[config.mk]
export PLATFORM = ihp-sg13g2
export DESIGN_NAME = mem_arbiter
export DESIGN_NICKNAME = d
export VERILOG_FILES = /design/src/rtl/mem_arbiter.sv
export SDC_FILE = /design/constraint.sdc
export NUM_CORES = 1
export LEC_CHECK = 0
export ABC_AREA = 1
export BUFFER_PORTS_ARGS = -buffer_cell sg13g2_buf_2
export CORE_UTILIZATION = 59
export CTS_BUF_LIST = sg13g2_buf_4
export DETAILED_ROUTE_END_ITERATION = 10
export PLACE_DENSITY = 0.93
export SLEW_MARGIN = 0
export SYNTH_ARGS = -nofsm -noshare
export SYNTH_HDL_FRONTEND = slang
export SYNTH_SLANG_ARGS = --single-unit
export TNS_END_PERCENT = 1
[constraint.sdc]
create_clock -name clock -period 1.4 [get_ports clock]
set_input_delay 0.28 -clock clock [delete_from_list [all_inputs] [get_ports clock]]
set_output_delay 0.28 -clock clock [all_outputs]
set_load 0.005 [all_outputs]
[src/rtl/mem_arbiter.sv]
// mem_arbiter: merges the ifu and lsu request/response channels onto one memory port.
// Ports: clock/reset (async active-low).
// Fetch channel: ifu_reqValid/ifu_addr in, ifu_respValid/ifu_rdata out.
// Load/store channel: lsu_reqValid/addr/size/wen/wdata/wmask in, lsu_respValid/lsu_rdata out.
// Memory side: mem_reqValid/addr/size/wen/wdata/wmask out, mem_reqReady in,
// mem_respValid/mem_rdata in.
module mem_arbiter #(
  parameter int ADDR_W = 32,
  parameter int DATA_W = 32
) (
  input  logic                clock,
  input  logic                reset,
  input  logic                ifu_reqValid,
  input  logic [ADDR_W-1:0]   ifu_addr,
  output logic                ifu_respValid,
  output logic [DATA_W-1:0]   ifu_rdata,
  input  logic                lsu_reqValid,
  input  logic [ADDR_W-1:0]   lsu_addr,
  input  logic [1:0]          lsu_size,
  input  logic                lsu_wen,
  input  logic [DATA_W-1:0]   lsu_wdata,
  input  logic [DATA_W/8-1:0] lsu_wmask,
  output logic                lsu_respValid,
  output logic [DATA_W-1:0]   lsu_rdata,
  output logic                mem_reqValid,
  input  logic                mem_reqReady,
  output logic [ADDR_W-1:0]   mem_addr,
  output logic [1:0]          mem_size,
  output logic                mem_wen,
  output logic [DATA_W-1:0]   mem_wdata,
  output logic [DATA_W/8-1:0] mem_wmask,
  input  logic                mem_respValid,
  input  logic [DATA_W-1:0]   mem_rdata
);
  typedef enum logic [1:0] {IDLE, REQ, WAIT} state_t;
  state_t state, state_nxt;
  // owner / last_grant encoding: 0 = ifu, 1 = lsu
  logic pend_ifu, pend_lsu, owner, last_grant;
  logic [ADDR_W-1:0]   ifu_addr_q, lsu_addr_q;
  logic [1:0]          lsu_size_q;
  logic                lsu_wen_q;
  logic [DATA_W-1:0]   lsu_wdata_q;
  logic [DATA_W/8-1:0] lsu_wmask_q;
  logic grant, win_lsu, cap_ifu, cap_lsu, resp;
  // lsu wins a tie only when ifu had the previous grant
  assign win_lsu = pend_lsu && (!pend_ifu || !last_grant);
  assign grant   = (state == IDLE) && (pend_ifu || pend_lsu);
  // a channel that already owns the bus or has a pending entry drops new pulses
  assign cap_ifu = ifu_reqValid && !pend_ifu && !((state != IDLE) && !owner);
  assign cap_lsu = lsu_reqValid && !pend_lsu && !((state != IDLE) && owner);
  assign resp    = (state == WAIT) && mem_respValid;
  always_ff @(posedge clock or negedge reset)
    if (!reset) state <= IDLE;
    else        state <= state_nxt;
  always_comb
    state_nxt = (state == IDLE) ? (grant ? REQ : IDLE) :
                (state == REQ)  ? (mem_reqReady ? WAIT : REQ) :
                                  (mem_respValid ? IDLE : WAIT);
  always_comb mem_reqValid = (state == REQ);
  always_ff @(posedge clock or negedge reset)
    if (!reset) begin
      pend_ifu      <= 1'b0;
      pend_lsu      <= 1'b0;
      owner         <= 1'b0;
      last_grant    <= 1'b0;
      ifu_addr_q    <= '0;
      lsu_addr_q    <= '0;
      lsu_size_q    <= '0;
      lsu_wen_q     <= 1'b0;
      lsu_wdata_q   <= '0;
      lsu_wmask_q   <= '0;
      mem_addr      <= '0;
      mem_size      <= '0;
      mem_wen       <= 1'b0;
      mem_wdata     <= '0;
      mem_wmask     <= '0;
      ifu_respValid <= 1'b0;
      lsu_respValid <= 1'b0;
      ifu_rdata     <= '0;
      lsu_rdata     <= '0;
    end else begin
      pend_ifu <= cap_ifu ? 1'b1 : (grant && !win_lsu) ? 1'b0 : pend_ifu;
      pend_lsu <= cap_lsu ? 1'b1 : (grant && win_lsu) ? 1'b0 : pend_lsu;
      if (cap_ifu) ifu_addr_q <= ifu_addr;
      if (cap_lsu) begin
        lsu_addr_q  <= lsu_addr;
        lsu_size_q  <= lsu_size;
        lsu_wen_q   <= lsu_wen;
        lsu_wdata_q <= lsu_wdata;
        lsu_wmask_q <= lsu_wmask;
      end
      if (grant) begin
        owner      <= win_lsu;
        last_grant <= win_lsu;
        mem_addr   <= win_lsu ? lsu_addr_q : ifu_addr_q;
        mem_size   <= win_lsu ? lsu_size_q : 2'd2;
        mem_wen    <= win_lsu && lsu_wen_q;
        mem_wdata  <= win_lsu ? lsu_wdata_q : '0;
        mem_wmask  <= win_lsu ? lsu_wmask_q : '0;
      end
      ifu_respValid <= resp && !owner;
      lsu_respValid <= resp && owner;
      if (resp && !owner) ifu_rdata <= mem_rdata;
      if (resp && owner)  lsu_rdata <= mem_rdata;
    end
endmodule

[ihp-sg13g2_excerpts/config.mk]
# Excerpt of ihp-sg13g2/config.mk
# The design's config.mk overrides what is set with ?=.
export DONT_USE_CELLS += \
sg13g2_lgcp_1 \
sg13g2_sighold \
sg13g2_slgcp_1 \
sg13g2_dfrbp_2
export MIN_ROUTING_LAYER    ?= Metal2
export MAX_ROUTING_LAYER    ?= Metal5
[ihp-sg13g2_excerpts/tech.lef]
# Excerpt of ihp-sg13g2/lef/sg13g2_tech.lef
LAYER Metal1
  TYPE ROUTING ;
  DIRECTION HORIZONTAL ;
  PITCH 0.42 ;
  WIDTH 0.16 ;
END Metal1
LAYER Metal2
  TYPE ROUTING ;
  DIRECTION VERTICAL ;
  PITCH 0.48 ;
  WIDTH 0.20 ;
END Metal2
LAYER Metal3
  TYPE ROUTING ;
  DIRECTION HORIZONTAL ;
  PITCH 0.42 ;
  WIDTH 0.20 ;
END Metal3
LAYER Metal4
  TYPE ROUTING ;
  DIRECTION VERTICAL ;
  PITCH 0.48 ;
  WIDTH 0.20 ;
END Metal4
LAYER Metal5
  TYPE ROUTING ;
  DIRECTION HORIZONTAL ;
  PITCH 0.42 ;
  WIDTH 0.20 ;
END Metal5
# Excerpt of ihp-sg13g2/lef/sg13g2_stdcell.lef
SITE CoreSite
  CLASS CORE ;
  SIZE 0.48 BY 3.78 ;
END CoreSite
[ihp-sg13g2_excerpts/setRC.tcl]
# Excerpt of ihp-sg13g2/setRC.tcl
# Resistance in kohm and capacitance in pF, per um of wire. Final timing uses extracted values instead.
set_layer_rc -layer Metal2 -resistance 2.53519E-03 -capacitance 1.69121E-04
set_layer_rc -layer Metal3 -resistance 1.54329E-03 -capacitance 1.82832E-04
set_layer_rc -layer Metal4 -resistance 6.31424E-04 -capacitance 1.66454E-04
set_layer_rc -layer Metal5 -resistance 6.84051E-04 -capacitance 8.57431E-05
set_wire_rc -signal -resistance 2.07259E-03 -capacitance 1.73072E-04
set_wire_rc -clock -resistance 2.48603E-03 -capacitance 1.44812E-04
[ihp-sg13g2_excerpts/cells.lib]
/* Parts of the Liberty data used for synthesis and timing (excerpt, values as in the source).
   Cells: for some kinds of gate, the type with the most total area after synthesis of the first
   run. Some cells of the worst setup path after layout of the first run are included. Delay tables
   are given for some arcs of that path, cut to the rows and columns near its slews and loads. Other
   cells, attributes and tables are omitted. */
/* ihp-sg13g2/lib/sg13g2_stdcell_typ_1p20V_25C.lib */
library (sg13g2_stdcell_typ_1p20V_25C) {
  delay_model : table_lookup;
  capacitive_load_unit (1,pf);
  leakage_power_unit : "1pW";
  time_unit : "1ns";
  voltage_unit : "1V";
  nom_temperature : 25;
  nom_voltage : 1.2;
  operating_conditions (sg13g2_stdcell_typ_1p20V_25C) {
    process : 1;
    temperature : 25;
    voltage : 1.2;
  }
  lu_table_template (TIMING_DELAY_7x7ds1) {
    variable_1 : input_net_transition;
    variable_2 : total_output_net_capacitance;
  }
  cell (sg13g2_buf_1) {
    area : 7.2576;
    pin (X) {
      direction : "output";
      function : "A";
      timing () {
        related_pin : "A";
        timing_sense : positive_unate;
        timing_type : combinational;
        cell_rise (TIMING_DELAY_7x7ds1) {
          index_1 ("0.0186, 0.0966");
          index_2 ("0.0234, 0.039");
          values ( \
            "0.115315, 0.158891", \
            "0.149228, 0.192875" \
          );
        }
      }
    }
    pin (A) {
      direction : "input";
      capacitance : 0.00226339;
      rise_capacitance : 0.00229273;
      fall_capacitance : 0.00223405;
    }
  }
  cell (sg13g2_dfrbpq_1) {
    area : 48.9888;
    cell_leakage_power : 510.516;
    pin (Q) {
      direction : "output";
      function : "IQ";
    }
    pin (CLK) {
      direction : "input";
      capacitance : 0.00276968;
      rise_capacitance : 0.00296935;
      fall_capacitance : 0.00253673;
    }
    pin (D) {
      direction : "input";
      capacitance : 0.00141962;
      rise_capacitance : 0.00140953;
      fall_capacitance : 0.00142972;
    }
    pin (RESET_B) {
      direction : "input";
      capacitance : 0.00508666;
      rise_capacitance : 0.00509659;
      fall_capacitance : 0.00507838;
    }
    ff (IQ,IQN) {
      clear : "RESET_B'";
      clocked_on : "CLK";
      next_state : "D";
    }
  }
  cell (sg13g2_inv_4) {
    area : 10.8864;
    pin (Y) {
      direction : "output";
      function : "!(A)";
      timing () {
        related_pin : "A";
        timing_sense : negative_unate;
        timing_type : combinational;
        cell_fall (TIMING_DELAY_7x7ds1) {
          index_1 ("0.0966, 0.174");
          index_2 ("0.001, 0.0936");
          values ( \
            "0.0319803, 0.117677", \
            "0.0399339, 0.151627" \
          );
        }
      }
    }
    pin (A) {
      direction : "input";
      capacitance : 0.0112211;
      rise_capacitance : 0.0114223;
      fall_capacitance : 0.0110198;
    }
  }
  cell (sg13g2_nand2_1) {
    area : 7.2576;
    cell_leakage_power : 81.2456;
    pin (Y) {
      direction : "output";
      function : "!(A*B)";
    }
    pin (A) {
      direction : "input";
      capacitance : 0.00288593;
      rise_capacitance : 0.00292764;
      fall_capacitance : 0.00284422;
    }
    pin (B) {
      direction : "input";
      capacitance : 0.00297812;
      rise_capacitance : 0.00309603;
      fall_capacitance : 0.0028602;
    }
  }
  cell (sg13g2_nand3_1) {
    area : 9.072;
    pin (Y) {
      direction : "output";
      function : "!(A*B*C)";
      timing () {
        related_pin : "A";
        timing_sense : negative_unate;
        timing_type : combinational;
        cell_fall (TIMING_DELAY_7x7ds1) {
          index_1 ("0.0186, 0.0966, 0.174");
          index_2 ("0.001, 0.0234");
          values ( \
            "0.0439296, 0.180243", \
            "0.0694206, 0.217081", \
            "0.0856332, 0.252329" \
          );
        }
      }
    }
    pin (A) {
      direction : "input";
      capacitance : 0.00287977;
      rise_capacitance : 0.00291574;
      fall_capacitance : 0.0028438;
    }
    pin (B) {
      direction : "input";
      capacitance : 0.00300949;
      rise_capacitance : 0.00311491;
      fall_capacitance : 0.00290407;
    }
    pin (C) {
      direction : "input";
      capacitance : 0.00297917;
      rise_capacitance : 0.00310025;
      fall_capacitance : 0.00285809;
    }
  }
  cell (sg13g2_nor3_2) {
    area : 16.3296;
    pin (Y) {
      direction : "output";
      function : "!(A+B+C)";
      timing () {
        related_pin : "B";
        timing_sense : negative_unate;
        timing_type : combinational;
        cell_rise (TIMING_DELAY_7x7ds1) {
          index_1 ("0.0186, 0.0966, 0.174");
          index_2 ("0.001, 0.0468");
          values ( \
            "0.0646975, 0.269395", \
            "0.0892436, 0.298488", \
            "0.103805, 0.324675" \
          );
        }
      }
    }
    pin (A) {
      direction : "input";
      capacitance : 0.00575969;
      rise_capacitance : 0.00569391;
      fall_capacitance : 0.00582547;
    }
    pin (B) {
      direction : "input";
      capacitance : 0.0057518;
      rise_capacitance : 0.00575015;
      fall_capacitance : 0.00575344;
    }
    pin (C) {
      direction : "input";
      capacitance : 0.00557185;
      rise_capacitance : 0.00574315;
      fall_capacitance : 0.00540054;
    }
  }
  cell (sg13g2_o21ai_1) {
    area : 9.072;
    cell_leakage_power : 126.64;
    pin (Y) {
      direction : "output";
      function : "!((A1+A2)*B1)";
    }
    pin (A1) {
      direction : "input";
      capacitance : 0.00337155;
      rise_capacitance : 0.00346418;
      fall_capacitance : 0.00327892;
    }
    pin (A2) {
      direction : "input";
      capacitance : 0.0033406;
      rise_capacitance : 0.00352754;
      fall_capacitance : 0.00315366;
    }
    pin (B1) {
      direction : "input";
      capacitance : 0.00320963;
      rise_capacitance : 0.00329962;
      fall_capacitance : 0.00311964;
    }
  }
}
Cells and area after synthesis of the first run, for the excerpt's cell types
{"cell": "dfrbpq_1", "count": 245, "area_um2": 12002.3}
{"cell": "nand2_1", "count": 287, "area_um2": 2082.9}
{"cell": "o21ai_1", "count": 145, "area_um2": 1315.4}
{"cell": "nand3_1", "count": 97, "area_um2": 880.0}
{"cell": "buf_1", "count": 9, "area_um2": 65.3}
{"cell": "inv_4", "count": 2, "area_um2": 21.8}
{"cell": "nor3_2", "count": 1, "area_um2": 16.3}
{"cell": "other types (10)", "count": 335, "area_um2": 3480.0}
{"cell": "total", "count": 1121, "area_um2": 19864.1}

Worst setup path after layout of the first run, arc by arc
With extracted wires. A load is pins plus wire; the timer also models wire resistance, so a delay can differ from the table's value at that load.
{"block": "layout_launch", "path_kind": "reg2reg", "launch_clk_at_ns": 0.3698}
{"cell": "dfrbpq_1", "pins": "CLK->Q", "edges": "rise->rise", "wire_delay_in_ns": 0.0000, "input_transition_ns": 0.0416, "load_cap_pF": 0.0247, "cell_delay_ns": 0.2362}
{"cell": "inv_4", "pins": "A->Y", "edges": "rise->fall", "wire_delay_in_ns": 0.0003, "input_transition_ns": 0.1060, "load_cap_pF": 0.0128, "cell_delay_ns": 0.0442}
{"cell": "nor3_2", "pins": "B->Y", "edges": "fall->rise", "wire_delay_in_ns": 0.0002, "input_transition_ns": 0.0294, "load_cap_pF": 0.0323, "cell_delay_ns": 0.2082}
{"cell": "buf_2", "pins": "A->X", "edges": "rise->rise", "wire_delay_in_ns": 0.0002, "input_transition_ns": 0.2288, "load_cap_pF": 0.0374, "cell_delay_ns": 0.1888}
{"cell": "buf_2", "pins": "A->X", "edges": "rise->rise", "wire_delay_in_ns": 0.0006, "input_transition_ns": 0.0891, "load_cap_pF": 0.0241, "cell_delay_ns": 0.1256}
{"cell": "buf_1", "pins": "A->X", "edges": "rise->rise", "wire_delay_in_ns": 0.0002, "input_transition_ns": 0.0601, "load_cap_pF": 0.0368, "cell_delay_ns": 0.1706}
{"cell": "nand3_1", "pins": "A->Y", "edges": "rise->fall", "wire_delay_in_ns": 0.0006, "input_transition_ns": 0.1555, "load_cap_pF": 0.0092, "cell_delay_ns": 0.1407}
{"cell": "nand2_2", "pins": "B->Y", "edges": "fall->rise", "wire_delay_in_ns": 0.0002, "input_transition_ns": 0.1144, "load_cap_pF": 0.0051, "cell_delay_ns": 0.0596}
{"block": "layout_capture", "arrival_time_ns": 1.5459, "required_time_ns": 1.6586, "slack_ns": 0.1127}

==> impl_results.md, run 1 <==
- Register bit count reported by yosys: 245
- Post-Synthesis Cells: about 1100
- Hpwl dp: 33000 µm
- Synth Net Count: 1262
- Count of placed standard cells in the final layout, fillers left out: about 1600
- Global-route usage over all layers: 11.3%
- Number of placed instances with taps included: 1492
- Most area-consuming cells after synthesis: dfrbpq_1 60%, nand2_1 10%, nand2_2 8.2%
- Core region area: 33200 µm²
- Final sum of negative setup slack: 0 ns
- Maximum frequency from static timing analysis: 777 MHz
- Yosys warns: 1
- Min cycle time layout: 1.29 ns
- Hold violation total from the final report: 0
- Number of diodes: 0
- Pin slew with the least headroom to its limit: around 0.24 ns
- Area of the mapped netlist: 19900 µm²
- Area Overhead vs Synth: 18.8%
- CTS root buffer: buf_4
- Total length of routed wires: 41200 µm
- Largest family of logic cells by synthesized area: simple AND/OR/NAND/NOR gates
- Share of cell area taken by muxes after synthesis: 0%
- Remaining routing DRC violations: 0
- Post-synthesis simple-gate area fraction: roughly a quarter
- Kind of critical path: flop to flop
- Via count of the routed design: a little under 9000
- Number of tapcells: 0
- Type of element launching the critical path: flop
- Critical-path cell with the highest stage delay: dfrbpq_1
- Detailed-routing iteration count for the pre-antenna-repair pass: 5
- Latest clock arrival within the worst-skew pair: roughly 0.40 ns
- Fillers: 1456
- Placed inst area: 22600 µm²
- Area fraction in compound gates after synthesis: 6.73%
- Detailed-routed wire length on Metal3: around 18000 µm
- Share of the cycle needed by the critical path after routing: roughly nine tenths
- Share of total power in the clock network: 12.6%
- Total I/O pin count: 279
- Hold Worst Slack: around 0.047 ns
- Metal4 layer wire length in the routed design: around 1500 µm
- Stage delay of the slowest cell on the critical path: approximately 0.24 ns
- Start point of the critical path: state[1]
- Arrival time of data at the critical path endpoint: ~1.6 ns
- Relative contribution of sequential cells to total power: 59.7%
- Initial antenna violation count: 0
- Standard-cell row count: 48
- Global-route wire length before repair: 63200 µm
- Clock input transition at the sequential cells of the worst setup and hold paths: 0.05 ns
- IR Drop Worst-Case VDD: 20100 µV
- Critical Path, Cell by Cell: inv_4 -> nor3_2 -> buf_2 -> buf_2 -> buf_1 -> nand3_1 -> nand2_2
- Library cell appearing most often on the critical path: buf_2
- Maximum buffer depth of the clock tree: 3
- Parity-gate share of the synthesized area counting xor and xnor cells: 0%
- Final Slew Violations: 0
- Max-cap violations: 0
- Area fraction of the dominant cell type after synthesis: 60.4%
- Crit Reg-Reg Startpoint: state[1]
- Cell area after layout: 23600 µm²
- Tightest Hold Check Type: primary input to flop
- Via count of the first global-routing pass: around 9000
- Hold path startpoint: ifu_addr[21]
- Die outline area: about 48000 µm²
- Critical Path Sink Type: flop
- Mean number of vias per cell: between 5 and 6
- Total clock buffers created by CTS: 50
- Pwr/cell area: between 1000 and 1500 nW/µm²
- H-tree depth reported by CTS: 3
- Clock tree skew after final layout: a little under 0.03 ns
- Avg Synthesized Cell Area: 17.7 µm²
- Number of nets with antenna violations after detailed routing: 0
- TritonCTS clock tree: built
- Reported net switching power: 0.00676 W
- Run status: complete, no violations
- Total congestion overflow after global routing: 0
- Cell type contributing the most total cell area after synthesis: dfrbpq_1
- Setup repair after global routing missed its margin: false
- Clock sinks: 245
- Wire length the detailed router placed on Metal2: 22200 µm
- Slew headroom: 90.4%
- CP Max Fanout: 8
- Effective utilization at floorplan: between 50% and 60%
- Leakage: 770 nW
- Maximum number of pins on one net before global-route repair: 9
- Number of distinct library cells after synthesis: 17
- Setup violation total in the final timing report: 0
- Final net count: 1689
- Detail-routed net length per standard cell: 26.3 µm
- Overall die width: 218 µm
- Combinational group share of total power: 27.8%
- Height of the chip: 218 µm
- Number of input and output port buffers inserted: 278
- Number of max-fanout violations in the final report: 0
- Proportion of synthesized chip area in sequential cells: between 60% and 70%
- Global placer's final weighted congestion: 0.553
- Critical Path RT: roughly 1.7 ns
- Layout cell share with drive strength beyond 1: 34.1%
- Switching part of the total power: ~27%
- Number of violations reported at the end of detailed-routing iteration 0: 522
- Internal Dissipation: 0.0183 W
## area by class of cell
| class | instances | area, µm² | share of cell area (%) |
|---|---|---|---|
| Timing Repair Buffer | 446 | 4020 | 17.0 |
| Clock inverter | 15 | 87.1 | 0.369 |
| Clock buffer | 57 | 827 | 3.51 |
| Sequential cell | 245 | 12000 | 50.9 |
| Inverter | 112 | 621 | 2.63 |
| Multi-Input combinational cell | 693 | 6050 | 25.6 |
## logic make-up after synthesis
family                 Yosys count
flip-flops                     245
AND/OR/NAND/NOR                546
AO/OA/AOI/OAI                  147
buffers and inverters          183
## Yosys cell counts (all sizes together)
cell type / count
a21o: 1
a21oi: 1
buf: 71
dfrbpq: 245
inv: 112
nand2: 436
nand2b: 3
nand3: 97
nor2: 9
nor3: 1
o21ai: 145
## layer usage
layer / global-route usage, % / part of all wire [%] / vias up
Metal4: 0.240 / 3.6 / 9
Metal5: 0 / 0.044 / -
Metal3: 16.8 / 42 / 253
Metal1: - / - / 4585
Metal2: 29.5 / 54 / 4003
## registers in the layout, summed over array words and instances, names as in the netlist, 2 cells and up
| name | count |
|---|---|
| mem_addr | 32 |
| ifu_addr_q | 32 |
| lsu_rdata | 32 |
| mem_wdata | 32 |
| lsu_size_q | 2 |
| lsu_addr_q | 32 |
| mem_wmask | 4 |
| lsu_wmask_q | 4 |
| lsu_wdata_q | 32 |
| ifu_rdata | 32 |
| mem_size | 2 |
| state | 2 |
## placed cells by master (no fill, tap or decap)
cell type / instances
buf_2: 305
nand2_1: 287
dfrbpq_1: 245
nand2_2: 149
o21ai_1: 145
inv_1: 124
buf_1: 123
nand3_1: 97
buf_4: 63
buf_8: 10
nor2_1: 5
nor2_2: 4
inv_4: 3
nand2b_1: 3
dlygate4sd3_1: 2
nor3_2: 1
a21oi_1: 1
a21o_1: 1
## metrics by stage
stage | util, % | setup WS (ns) | power (W)
3_3_place_gp | 68.2 | 0.188 | 0.0215
2_1_floorplan | - | 0.490 | 0.0193
6_report | 71.1 | 0.113 | 0.0250
5_1_grt | 71.1 | 0.0122 | 0.0263
3_5_place_dp | 68.2 | 0.0459 | 0.0219
4_1_cts | 71.0 | 0.0440 | 0.0250
## power groups by stage
stage                     sequential, W  combinational [W]  clock (W)
after CTS                        0.0149            0.00695    0.00316
after detailed placement         0.0150            0.00687          0
final                            0.0149            0.00695    0.00314
after global routing             0.0151            0.00776    0.00342
after global placement           0.0149            0.00652          0
after floorplan                  0.0147            0.00461          0
## path summary, 6_finish.rpt
kind | end | slack [ns] | cells past startpoint
worst max-delay path | ifu_rdata[20] | 0.11 | 7
worst min-delay path | ifu_addr_q[21] | 0.05 | 3
worst max register to register | ifu_rdata[20] | 0.11 | 7
worst min register to register | lsu_rdata[2] | 0.29 | 2
max in group asynchronous | ifu_rdata[3] | 0.73 | 3
min in group asynchronous | ifu_rdata[14] | 0.33 | 2
## critical path, delay by kind of cell (launching register included)
family / cells / cell delay [ns]
buf+inv: 4 / 0.53
simple gates: 3 / 0.41
flops: 1 / 0.24
## timing repair
| item | 4_1_cts | 5_1_grt |
|---|---|---|
| hold buffers | 0 | 2 |
| endpoints found under the setup margin | 0 | 3 |
| resized for setup | 0 | 0 |
| hold endpoints to repair | 0 | 2 |
| setup buffers | 0 | 2 |
Note: power is estimated with default switching activity, not from simulation.
==> run 2, diff against run 1 <==
--- a/config.mk
+++ b/config.mk
@@ -7,10 +7,12 @@
 export LEC_CHECK = 0
 export ABC_AREA = 1
 export BUFFER_PORTS_ARGS = -buffer_cell sg13g2_buf_2
-export CORE_UTILIZATION = 59
+export CORE_MARGIN = 35
+export CORE_UTILIZATION = 55
 export CTS_BUF_LIST = sg13g2_buf_4
 export DETAILED_ROUTE_END_ITERATION = 10
-export PLACE_DENSITY = 0.93
+export PLACE_DENSITY = 0.87
+export RECOVER_POWER = 100
 export SLEW_MARGIN = 0
 export SYNTH_ARGS = -nofsm -noshare
 export SYNTH_HDL_FRONTEND = slang
==> constraint.sdc (replaced) <==
create_clock -name clock -period 1.3 [get_ports clock]
set_input_delay 0.26 -clock clock [delete_from_list [all_inputs] [get_ports clock]]
set_output_delay 0.26 -clock clock [all_outputs]
set_load 0.005 [all_outputs]
==> run 2 against run 1 <==
Against the previous run: hold slack worse by 0.0051 ns; global-route usage is 2.4 points lower; first-iteration DRC count is 8.4% higher; sequential power is 7% higher; setup slack worse by 0.0034 ns; fmax is 8.1% higher; non-clock buffer count is 15 higher; clock skew is 0.010 ns lower.
==> impl_results.md, run 2 (synthesis gave the netlist of run 1 again) <==
- Kind of critical path: flop to flop
- Layout cell share with drive strength beyond 1: 21.6% (-12 points)
- Initial antenna violation count: 0 (unchanged)
- Clock tree skew after final layout: 0.0190 ns (-0.0103 ns)
- Slew headroom: 86.6% (-3.8 points)
- Hold violation total from the final report: 0 (unchanged)
- Number of diodes: 0 (unchanged)
- Critical Path RT: 1.55 ns (-0.11 ns)
- Maximum frequency from static timing analysis: 840 MHz (+8.1%)
- Fillers: 1795 (+23%)
- Clock sinks: 245 (unchanged)
- Number of tapcells: 0 (unchanged)
- Maximum number of pins on one net before global-route repair: 9 (unchanged)
- TritonCTS clock tree: built
- CP Max Fanout: 8 (unchanged)
- Tightest Hold Check Type: primary input to flop
- Share of the cycle needed by the critical path after routing: 91.6% (-0.36 points)
- Area Overhead vs Synth: 17.1%
- Crit path setup slack, layout: 0.109 ns (-0.00341 ns)
- Pre-CTS setup slack: 0.00239 ns (-0.0435 ns)
- Number of nets with antenna violations after detailed routing: 0 (unchanged)
- Critical Path, Cell by Cell: buf_1 -> nand2_2 -> buf_2 -> buf_4 -> nand2_1 -> nand2_1 -> nand2_1 -> nand2_1
- Number of max-fanout violations in the final report: 0 (unchanged)
- Area of combinational cells with multiple inputs: 5930 µm² (-1.9%)
- Standard-cell row count: 49 (+2.1%)
- Total congestion overflow after global routing: 0 (unchanged)
- Critical-path cell with the highest stage delay: dfrbpq_1
- Leakage: 868 nW (+13%)
- Reg-to-reg slack, setup: 0.11 ns (about the same)
- Clock input transition at the sequential cells of the worst setup and hold paths: 0.05 ns (about the same)
- Final sum of negative setup slack: 0 ns (unchanged)
- Detail-routed net length per standard cell: 29.6 µm (+13%)
- Leading cell type in the layout, fill and taps excluded: nand2_1
- Total clock buffers created by CTS: 50 (unchanged)
- Final Slew Violations: 0 (unchanged)
- Crit Reg-Reg Startpoint: pend_lsu
- H-tree depth reported by CTS: 3 (unchanged)
- Final net count: 1704 (+0.89%)
- Arrival time of data at the critical path endpoint: 1.44 ns (-0.11 ns)
- CTS root buffer: buf_4
- Latest clock arrival within the worst-skew pair: 0.38 ns (-0.02 ns)
- Global-route wire length before repair: 69400 µm (+9.8%)
- Start point of the critical path: pend_lsu
- Power, Total: 0.0268 W (+7.1%)
- Remaining routing DRC violations: 0 (unchanged)
- Count of buffer and inverter cells on the critical path: 3 (-1)
- Min cycle time layout: 1.19 ns (-0.0966 ns)
- Maximum buffer depth of the clock tree: 3 (unchanged)
- Via count of the routed design: 9074 (+2.5%)
- Number of violations reported at the end of detailed-routing iteration 0: 566 (+8.4%)
- Max-cap violations: 0 (unchanged)
- Run status: complete, no violations
- Overall die width: 260 µm (+19%)
- Pwr/cell area: 1150 nW/µm² (+8.7%)
- Critical Path Sink Type: flop
- Detailed-routing iteration count for the pre-antenna-repair pass: 5 (unchanged)
- Height of the chip: 260 µm (+19%)
- Die outline area: 67600 µm² (+42%)
- Library cell appearing most often on the critical path: nand2_1
- Mean number of vias per cell: 5.69 (+0.80%)
- Setup repair after global routing missed its margin: false
- Total I/O pin count: 279 (unchanged)
- Largest delay share family, worst path: buffers and inverters
- Hpwl dp: 38400 µm (+16%)
- Highest-count cells in the layout ignoring fill and taps: 318 x nand2_1, 303 x buf_1, 245 x dfrbpq_1, 151 x buf_2, 145 x o21ai_1
- Hold path startpoint: ifu_addr[4]
- Core region area: 35100 µm² (+5.8%)
- IR Drop Worst-Case VDD: 35200 µV (+75%)
- Pin slew with the least headroom to its limit: 0.336 ns (+0.0943 ns)
- Type of element launching the critical path: flop
- Global placer's final weighted congestion: 0.589 (+6.4%)
- Total area of sequential cells: 12000 µm² (unchanged)
- Effective utilization at floorplan: 56.6% (-3.3 points)
- Total length of routed wires: 47300 µm (+15%)
- Hold Worst Slack: 0.0417 ns (-0.00508 ns)
- Number of input and output port buffers inserted: 278 (unchanged)
- Stage delay of the slowest cell on the critical path: 0.28 ns (+0.04 ns)
- Setup violation total in the final timing report: 0 (unchanged)
- Global-route usage over all layers: 8.88% (-2.4 points)
- Via count of the first global-routing pass: 9167 (+2.2%)
-- run 2: metrics by stage --
step,instance area (µm²),cells,util [%]
floorplan,19900,1121,-
finish,23300,1595,66.2
global route,23300,1595,66.2
global placement,22800,1505,64.9
CTS,23800,1594,67.8
detailed placement,22800,1508,64.9
-- run 2: worst paths after layout --
| path | to | cells after the start |
|---|---|---|
| worst max-delay path | mem_addr[25] | 8 |
| min in group asynchronous | mem_addr[26] | 2 |
| worst max register to register | mem_addr[25] | 8 |
| max in group asynchronous | lsu_wdata_q[28] | 4 |
| worst min register to register | mem_size[1] | 2 |
| worst min-delay path | ifu_addr_q[4] | 3 |
-- run 2: worst register-to-register path, delay by kind of cell (launching register included) --
| family | cells | stage delay (ns) |
|---|---|---|
| buf+inv | 3 | 0.47 |
| simple gates | 5 | 0.34 |
| flops | 1 | 0.28 |
-- run 2: layer usage --
layer   wire [µm]  GRT usage (%)
Metal3      21300           14.4
Metal2      24500           21.6
Metal5         79              0
Metal4       1420          0.205
-- run 2: area by class of cell --
cell class / count / area share, %
Clock buffer: 57 / 3.56
Clock inverter: 27 / 0.726
Inverter: 112 / 2.65
Multi-Input combinational cell: 693 / 25.5
Sequential cell: 245 / 51.6
Timing Repair Buffer: 461 / 16.0
-- run 2: timing repair --
action,CTS,global route
gates resized for setup,0,1
setup buffers,2,0
endpoints found under the setup margin,1,2
pin swaps,1,0
hold buffers,0,1
endpoints found under the hold margin,0,1
-- run 2: where the power goes --
part           internal, W  total [W]  switching [W]
registers           0.0148     0.0159        0.00111
clock network      0.00169    0.00352        0.00183
logic              0.00283    0.00735        0.00451
